--- src/rtl/input_conditioner.sv ---
// ---------------------------------------------------------------------------
// input_conditioner
//   Conditions the raw board inputs that feed multi_decade_counter. The two
//   pushbuttons are synchronized, debounced and edge-detected. A RUN press
//   toggles the run enable. A LOAD press captures the synchronized switches
//   and raises load_enable. load_enable stays high until the slow divided
//   clock cdone has completed a rising edge, so the cdone-clocked counter
//   cannot miss the request.
//
// Ports
//   clk           system clock
//   reset         synchronous, active-high reset
//   btn_run_raw   raw RUN pushbutton (asynchronous, active-high)
//   btn_load_raw  raw LOAD pushbutton (asynchronous, active-high)
//   sw_load_raw   raw 4-bit load-value switches (asynchronous)
//   cdone         divided clock, already registered in the clk domain
//   enable        run enable to the counter
//   load          captured load value to the counter
//   load_enable   load request to the counter
//   load_busy     high while a load request is outstanding
// ---------------------------------------------------------------------------
module input_conditioner #(
  parameter int DEBOUNCE_CYCLES = 1000000,  // must be >= 2
  parameter int CNT_W           = 20        // 2**CNT_W > DEBOUNCE_CYCLES
) (
  input  logic       clk,
  input  logic       reset,
  input  logic       btn_run_raw,
  input  logic       btn_load_raw,
  input  logic [3:0] sw_load_raw,
  input  logic       cdone,
  output logic       enable,
  output logic [3:0] load,
  output logic       load_enable,
  output logic       load_busy
);

  typedef enum logic [1:0] {
    IDLE,
    ARMED,
    HOLD
  } state_t;

  // Button index 0 is RUN, index 1 is LOAD.
  localparam int NBTN = 2;
  localparam int BTN_RUN  = 0;
  localparam int BTN_LOAD = 1;
  localparam logic [CNT_W-1:0] CNT_LAST = CNT_W'(DEBOUNCE_CYCLES - 1);

  logic [NBTN-1:0]  btn_raw;
  logic [NBTN-1:0]  btn_meta;
  logic [NBTN-1:0]  btn_sync;
  logic [NBTN-1:0]  stable;
  logic [NBTN-1:0]  stable_q;
  logic [NBTN-1:0]  press;
  logic [CNT_W-1:0] cnt [NBTN];
  logic [3:0]       sw_meta;
  logic [3:0]       sw_sync;
  logic             cdone_q;
  logic             rise;
  logic             capture;
  state_t           state;
  state_t           state_next;

  assign btn_raw = {btn_load_raw, btn_run_raw};

  // Two-flop synchronizers for the buttons and the switches. The switches
  // are not debounced; they are only sampled at the moment of a LOAD press.
  // NOTE: state registers use non-blocking (<=) assignments so every flop
  // samples the pre-edge value of its neighbours, independent of order.
  always_ff @(posedge clk) begin
    if (reset) begin
      btn_meta <= '0;
      btn_sync <= '0;
      sw_meta  <= '0;
      sw_sync  <= '0;
    end else begin
      btn_meta <= btn_raw;
      btn_sync <= btn_meta;
      sw_meta  <= sw_load_raw;
      sw_sync  <= sw_meta;
    end
  end

  // Debouncer: a synchronized level must differ from the accepted value for
  // DEBOUNCE_CYCLES consecutive cycles; any return to equality restarts it.
  // NOTE: the counter array is reset explicitly; it is a set of flops, not a
  // RAM, and a stale count after reset would shorten the first debounce.
  always_ff @(posedge clk) begin
    if (reset) begin
      stable   <= '0;
      stable_q <= '0;
      for (int i = 0; i < NBTN; i++) cnt[i] <= '0;
    end else begin
      stable_q <= stable;
      for (int i = 0; i < NBTN; i++) begin
        if (btn_sync[i] == stable[i]) begin
          cnt[i] <= '0;
        end else if (cnt[i] == CNT_LAST) begin
          stable[i] <= btn_sync[i];
          cnt[i]    <= '0;
        end else begin
          cnt[i] <= cnt[i] + CNT_W'(1);
        end
      end
    end
  end

  // One-cycle pulse on each debounced press; releases produce nothing.
  assign press = stable & ~stable_q;

  always_ff @(posedge clk) begin
    if (reset) cdone_q <= 1'b0;
    else       cdone_q <= cdone;
  end

  assign rise = cdone & ~cdone_q;

  always_ff @(posedge clk) begin
    if (reset) state <= IDLE;
    else       state <= state_next;
  end

  // Load handshake. A rise only counts in ARMED, so load_enable has been high
  // for at least one clk before the cdone edge the counter samples on. HOLD
  // exits on the registered cdone level, watching the fall through the same
  // flop that detected the rise.
  // NOTE: every output of this block gets a default first, so no path can
  // leave a signal unassigned and infer a latch.
  always_comb begin
    state_next = state;
    capture    = 1'b0;
    unique case (state)
      IDLE: begin
        if (press[BTN_LOAD]) begin
          capture    = 1'b1;
          state_next = ARMED;
        end
      end
      ARMED: begin
        if (rise) state_next = HOLD;
      end
      HOLD: begin
        if (!cdone_q) state_next = IDLE;
      end
      default: state_next = IDLE;
    endcase
  end

  // Registered outputs. Presses arriving in ARMED or HOLD do not capture, so
  // load keeps the value the counter is being asked to load.
  always_ff @(posedge clk) begin
    if (reset) begin
      enable      <= 1'b0;
      load        <= '0;
      load_enable <= 1'b0;
      load_busy   <= 1'b0;
    end else begin
      if (press[BTN_RUN]) enable <= ~enable;
      if (capture)        load   <= sw_sync;
      load_enable <= (state_next != IDLE);
      load_busy   <= (state_next != IDLE);
    end
  end

endmodule

--- config.mk ---
export PLATFORM = asap7
export DESIGN_NAME = input_conditioner
export DESIGN_NICKNAME = d
export VERILOG_FILES = /design/src/rtl/input_conditioner.sv
export SDC_FILE = /design/constraint.sdc
export NUM_CORES = 1
export LEC_CHECK = 0
export ABC_AREA = 1
export BUFFER_PORTS_ARGS = -buffer_cell BUFx2_ASAP7_75t_R
export CAP_MARGIN = 15
export CORE_MARGIN = 1.2
export CORE_UTILIZATION = 37
export CORNER = TC
export CTS_BUF_LIST = BUFx4_ASAP7_75t_R BUFx8_ASAP7_75t_R
export CTS_CLUSTER_SIZE = 16
export DETAILED_ROUTE_END_ITERATION = 8
export PLACE_DENSITY = 0.63
export SLEW_MARGIN = 30
export SYNTH_ARGS = -nofsm -noshare
export SYNTH_HDL_FRONTEND = slang
export SYNTH_SLANG_ARGS = --single-unit
--- constraint.sdc ---
# times in ps, capacitances in fF
create_clock -name clk -period 330 [get_ports clk]
set_clock_uncertainty 10 [all_clocks]
set_input_delay 66 -clock clk [delete_from_list [all_inputs] [get_ports clk]]
set_output_delay 66 -clock clk [all_outputs]
set_load 1 [all_outputs]
==> Word level (Yosys, flattened, before mapping) <==
Memories as Yosys holds them, arrays and structs flattened.
Cells that the tools add are included.
W data, S select, Z words.
{ "word_totals": {"reg_bits": 25, "mem_bits_rw": 40, "input_bits": 9, "output_inout_bits": 7, "word_cells": 74, "n_memories": 1} }
{ "memory_table": {"columns": ["memory", "depth", "width", "rd", "rd_clocked_by_memory_dff", "wr", "line", "source"], "rows": [
  ["cnt", 2, 20, 2, 0, 2, "56", "logic [CNT_W-1:0] cnt [NBTN];"]
]} }
{ "classes": {"add_sub_neg": 2, "eq_ne": 6, "muxes": 36, "n_bitwise": 13, "n_reduce_logical": 4} }
{ "ops": {"columns": ["operator", "n"], "rows": [
  ["$mux W20", 6],
  ["$add A20 B1 Y20 const B", 2],
  ["$eq A20 B20 Y1 const B", 2],
  ["$mux W1", 26],
  ["$mux W2", 3],
  ["$or A1 B1 Y1", 6],
  ["$pmux W2 S3", 1],
  ["$not A1 Y1", 4],
  ["$reduce_and A2 Y1", 2],
  ["$and A2 B2 Y2", 1],
  ["$eq A1 B1 Y1", 2],
  ["$eq A2 B1 Y1 const B", 1],
  ["$eq A2 B2 Y1 const B", 1],
  ["$logic_not A2 Y1", 1],
  ["$not A2 Y2", 1],
  ["$reduce_bool A2 Y1", 1],
  ["$and A1 B1 Y1", 1]
]} }

==> Depth between registers and ports, before layout <==
{ "logic_depth": {"word_depth": 7, "mapped_depth": 9, "mapped_depth_nobuf": 8} }

==> Worst setup path before layout <==
Ideal clock, no wire load.
{ "synth_timing": {"kind": "flip-flop to flip-flop", "from": "memory cnt[0][16]", "to": "memory cnt[0][13]", "arrival_ps": 232.0, "required_time_ps": 299.3, "path_slack_ps": 67.3, "stages_incl_launch_ff": 8, "cell_sequence": "DFFHQNx1 > NOR2x1 > NAND3x1 > NOR2x1 > INVx2 > OAI21x1 > BUFx12f > AOI21x1"} }
{ "synth_rtl": {"columns": ["element", "line"], "rows": [
  ["start, declared", "56"]
]} }

==> report_table.html <==
<table>
<tr><th>Metric</th><th>Value</th></tr>
<tr><th colspan="2">Critical path</th></tr>
<tr><td>Largest fanout on the critical path</td><td>6</td></tr>
<tr><td>CP Data Required Time</td><td>368 ps</td></tr>
<tr><td>List of cells traversed by the critical path</td><td>NOR2x2 &gt; NAND3x1 &gt; NOR2x1 &gt; NAND2x1 &gt; OAI21x1 &gt; AOI21x1</td></tr>
<tr><td>Type of the worst setup path</td><td>flip-flop to flip-flop</td></tr>
<tr><td>Worst path top cell family by delay</td><td>simple AND/OR/NAND/NOR gates</td></tr>
<tr><td>Max stage delay cell, worst path</td><td>DFFHQNx1_ASAP7_75t_R</td></tr>
<tr><td>Element type at the critical path end</td><td>flip-flop</td></tr>
<tr><td>Startpoint Class</td><td>flip-flop</td></tr>
<tr><td>Arr. time, crit path</td><td>321 ps</td></tr>
<tr><td>Startpoint of the worst register-to-register path</td><td>cnt[0][0]</td></tr>
<tr><td>Critical path's largest stage delay</td><td>72 ps</td></tr>
<tr><td>Count of buffer and inverter cells on the critical path</td><td>0</td></tr>
<tr><td>CP startpoint</td><td>cnt[0][0]</td></tr>
<tr><td>Depth of the worst register-to-register path</td><td>6</td></tr>
<tr><td>Endpoint of the worst-slack reg-to-reg timing path</td><td>cnt[0][16]</td></tr>
<tr><td>Slack of the worst reg-to-reg path</td><td>47 ps</td></tr>
<tr><th colspan="2">Floorplanning</th></tr>
<tr><td>Die area</td><td>189.3 µm²</td></tr>
<tr><td>Area of the core region</td><td>124.9 µm²</td></tr>
<tr><td>Row Count</td><td>41</td></tr>
<tr><td>Die Y-Extent</td><td>13.76 µm</td></tr>
<tr><td>Starting utilization of the core area</td><td>0.3821</td></tr>
<tr><td>Die Width</td><td>13.76 µm</td></tr>
<tr><td>Num ports</td><td>16</td></tr>
<tr><th colspan="2">Clocking</th></tr>
<tr><td>Post-CTS Setup Repair Bufs</td><td>0</td></tr>
<tr><td>TritonCTS clock tree</td><td>done</td></tr>
<tr><td>Post-cts repair resize count</td><td>0</td></tr>
<tr><td>Clock root cell</td><td>BUFx4_ASAP7_75t_R</td></tr>
<tr><td>Hold Buf Count CTS</td><td>0</td></tr>
<tr><td>Worst skew pair latency</td><td>63 ps</td></tr>
<tr><td>Clock buffers created by TritonCTS</td><td>9</td></tr>
<tr><td>CTS sink count</td><td>65</td></tr>
<tr><td>Maximum level of the CTS H-tree</td><td>3</td></tr>
<tr><td>Buffer levels on the longest clock path</td><td>2</td></tr>
<tr><td>Clock-pin slew of the registers on the worst-case setup and hold paths</td><td>24 ps</td></tr>
<tr><th colspan="2">Place</th></tr>
<tr><td>Final RePlAce weighted congestion</td><td>0.5235</td></tr>
<tr><td>Number of port buffers</td><td>15</td></tr>
<tr><td>Detailed-placement wirelength estimate</td><td>450.6 µm</td></tr>
<tr><td>Placement Cell Area</td><td>50.68 µm²</td></tr>
<tr><th colspan="2">Synth</th></tr>
<tr><td>Number of different library cells in the post-synthesis netlist</td><td>25</td></tr>
<tr><td>Share of the synthesized area in the top cell type</td><td>0.3971</td></tr>
<tr><td>Synthesis-stage register bit count</td><td>65</td></tr>
<tr><td>Post-synthesis cell type with the largest combined area</td><td>DFFHQNx1_ASAP7_75t_R</td></tr>
<tr><td>Dominant cells by area after synthesis</td><td>DFFHQNx1_ASAP7_75t_R (40%), NOR2x1_ASAP7_75t_R (12%), NAND2x1_ASAP7_75t_R (6.2%)</td></tr>
<tr><td>Async S/R FF share, synth</td><td>0</td></tr>
<tr><td>Post-synthesis cell count</td><td>356</td></tr>
<tr><td>Synth Net Count</td><td>365</td></tr>
<tr><td>Cell area after technology mapping</td><td>47.74 µm²</td></tr>
<tr><td>Most common cell in the netlist</td><td>NOR2x1_ASAP7_75t_R</td></tr>
<tr><td>Sequential fraction of the synthesis area</td><td>0.3971</td></tr>
<tr><td>Count of warnings emitted by yosys</td><td>1</td></tr>
<tr><td>Leading register cell type out of synthesis</td><td>DFFHQNx1_ASAP7_75t_R</td></tr>
<tr><td>Commonest cells in the netlist</td><td>NOR2x1_ASAP7_75t_R (66), DFFHQNx1_ASAP7_75t_R (65), INVx1_ASAP7_75t_R (44)</td></tr>
<tr><td>Mapped Avg Cell Area</td><td>0.1341 µm²</td></tr>
<tr><th colspan="2">Global routing</th></tr>
<tr><td>Total global routing overflow</td><td>0</td></tr>
<tr><td>Global-route usage over all layers</td><td>0.04241</td></tr>
<tr><td>Wire length of the first global-routing pass</td><td>1088 µm</td></tr>
<tr><td>Pin count of the biggest net entering global routing</td><td>20</td></tr>
<tr><td>Vias in the first global route</td><td>2516</td></tr>
<tr><th colspan="2">STA</th></tr>
<tr><td>Final Cycle Share</td><td>0.8562</td></tr>
<tr><td>Total setup violations reported at the end of the flow</td><td>0</td></tr>
<tr><td>Unrepaired setup endpoints after global routing</td><td>no</td></tr>
<tr><td>Headroom to the max-slew limit</td><td>0.6340</td></tr>
<tr><td>Max-slew violation count</td><td>0</td></tr>
<tr><td>Least-Margin Pin Slew</td><td>117.1 ps</td></tr>
<tr><td>Upper clock frequency limit</td><td>3539 MHz</td></tr>
<tr><td>Setup total negative slack</td><td>0 ps</td></tr>
<tr><td>Final number of hold-violating endpoints</td><td>0</td></tr>
<tr><td>Final critical path time including I/O delays and setup</td><td>282.6 ps</td></tr>
<tr><th colspan="2">Flow run</th></tr>
<tr><td>Max-cap violation count</td><td>0</td></tr>
<tr><th colspan="2">Min path</th></tr>
<tr><td>Cell count of the worst hold path</td><td>2</td></tr>
<tr><td>Endpoint of the worst hold path</td><td>sw_meta[2]</td></tr>
<tr><td>Class of the worst hold path</td><td>primary input to flip-flop</td></tr>
<tr><td>Min-delay src</td><td>sw_load_raw[2]</td></tr>
<tr><th colspan="2">Final layout</th></tr>
<tr><td>Layout Cell Area excl Fill</td><td>52.27 µm²</td></tr>
<tr><td>Share of the core filled with cells</td><td>0.4184</td></tr>
<tr><td>Antenna cell count</td><td>0</td></tr>
<tr><td>Area added between synthesis and finish</td><td>9.499%</td></tr>
<tr><td>Share of post-route cells with drive strength above 1</td><td>0.2623</td></tr>
<tr><td>Net total in the final layout</td><td>389</td></tr>
<tr><th colspan="2">Drt</th></tr>
<tr><td>Final routed wire length divided by cell count</td><td>1.274 µm</td></tr>
<tr><td>Number of violations reported at the end of detailed-routing iteration 0</td><td>51</td></tr>
<tr><td>DRC errors left</td><td>0</td></tr>
<tr><td>Number of iterations in the first detailed-routing pass</td><td>3</td></tr>
<tr><td>DR vias</td><td>2566</td></tr>
<tr><td>Via/cell ratio</td><td>5.495</td></tr>
<tr><td>Routed Antenna Nets</td><td>0</td></tr>
<tr><td>Wire length reported by the detailed router</td><td>595 µm</td></tr>
<tr><th colspan="2">Status</th></tr>
<tr><td>Run status</td><td>complete, no violations</td></tr>
<tr><th colspan="2">Power</th></tr>
<tr><td>Worst VDD drop</td><td>3.881 mV</td></tr>
<tr><td>Total Power</td><td>0.4036 mW</td></tr>
<tr><td>Static Leakage</td><td>42.96 nW</td></tr>
<tr><td>Power per standard cell area</td><td>7722 nW/µm²</td></tr>
</table>
-- final cells by class --
| cell class | instances | area (µm²) |
|---|---|---|
| Clock buffer | 9 | 0.9185 |
| Clock inverter | 7 | 0.6707 |
| Fill cell | 605 | 72.67 |
| Inverter | 51 | 2.464 |
| Multi-Input combinational cell | 233 | 25.28 |
| Sequential cell | 65 | 18.95 |
| Tap cell | 82 | 2.391 |
| Timing Repair Buffer | 20 | 1.589 |
-- per-stage QoR --
stage / cells / hold slack, ps / setup slack (ps)
floorplan: 356 / 38.15 / 67.29
global placement: 451 / 38.69 / 45.15
detailed placement: 451 / 39.37 / 44.23
CTS: 467 / 8.428 / 48.34
global route: 467 / 6.330 / 34.93
finish: 467 / 9.940 / 47.44
-- layer usage --
metal | track usage | wire length [µm] | part of all wire
M7 | 0 | 0 | 0
M6 | 0 | 0 | 0
M4 | 0.01463 | 27 | 0.045
M3 | 0.07886 | 279 | 0.47
M2 | 0.09850 | 272 | 0.46
M5 | 0.01638 | 15 | 0.025
-- power by group --
| group | leakage [nW] | switching [mW] | internal, mW | total [mW] |
|---|---|---|---|---|
| logic | 26.8 | 0.00588 | 0.00471 | 0.0106 |
| registers | 14.3 | 0.00126 | 0.233 | 0.235 |
| clock network | 1.89 | 0.0973 | 0.0610 | 0.158 |
-- cells by family (layout without fill, tap and decap cells) --
group	Yosys count	after routing	synth area share
and+or+nand+nor	165	165	0.3497
DFF	65	65	0.3971
AOI/OAI and AO/OA	46	46	0.1060
xor gates and xnor gates	22	22	0.07392
buffers and inverters	58	87	0.07330
-- flip-flops by register name, indices dropped and copies added, names as in the netlist, 2 cells and up --
name      cells
btn_meta      2
btn_sync      2
sw_meta       4
sw_sync       4
stable        2
cnt          40
state         2
stable_q      2
load          4
-- cell usage in the layout (no fill, tap or decap) --
| cell type | count |
|---|---|
| AND2x2_ASAP7_75t_R | 17 |
| AND3x1_ASAP7_75t_R | 12 |
| AND4x1_ASAP7_75t_R | 2 |
| AND4x2_ASAP7_75t_R | 1 |
| AO21x1_ASAP7_75t_R | 8 |
| AOI21x1_ASAP7_75t_R | 14 |
| BUFx2_ASAP7_75t_R | 15 |
| BUFx3_ASAP7_75t_R | 4 |
| BUFx4_ASAP7_75t_R | 9 |
| BUFx6f_ASAP7_75t_R | 1 |
| DFFHQNx1_ASAP7_75t_R | 65 |
| INVx1_ASAP7_75t_R | 44 |
| INVx11_ASAP7_75t_R | 1 |
| INVx2_ASAP7_75t_R | 7 |
| INVx3_ASAP7_75t_R | 1 |
| INVx5_ASAP7_75t_R | 3 |
| INVx6_ASAP7_75t_R | 2 |
| NAND2x1_ASAP7_75t_R | 34 |
| NAND2x2_ASAP7_75t_R | 4 |
| NAND3x1_ASAP7_75t_R | 17 |
| NOR2x1_ASAP7_75t_R | 66 |
| NOR2x2_ASAP7_75t_R | 5 |
| NOR3x1_ASAP7_75t_R | 6 |
| OA211x2_ASAP7_75t_R | 4 |
| OA21x2_ASAP7_75t_R | 5 |
| OAI21x1_ASAP7_75t_R | 15 |
| OR3x1_ASAP7_75t_R | 1 |
| XNOR2x2_ASAP7_75t_R | 7 |
| XOR2x2_ASAP7_75t_R | 15 |
-- how the worst max path moves through the flow --
stage | end | slack, ps | depth (start not counted)
final | cnt[0][16] | 47 | 6
after global placement | cnt[0][1] | 45 | 7
after CTS | cnt[0][16] | 48 | 6
after global routing | cnt[0][16] | 35 | 6
after floorplan | cnt[0][13] | 67 | 7
after detailed placement | cnt[0][2] | 44 | 7
Power figures use the tool's default switching activity.
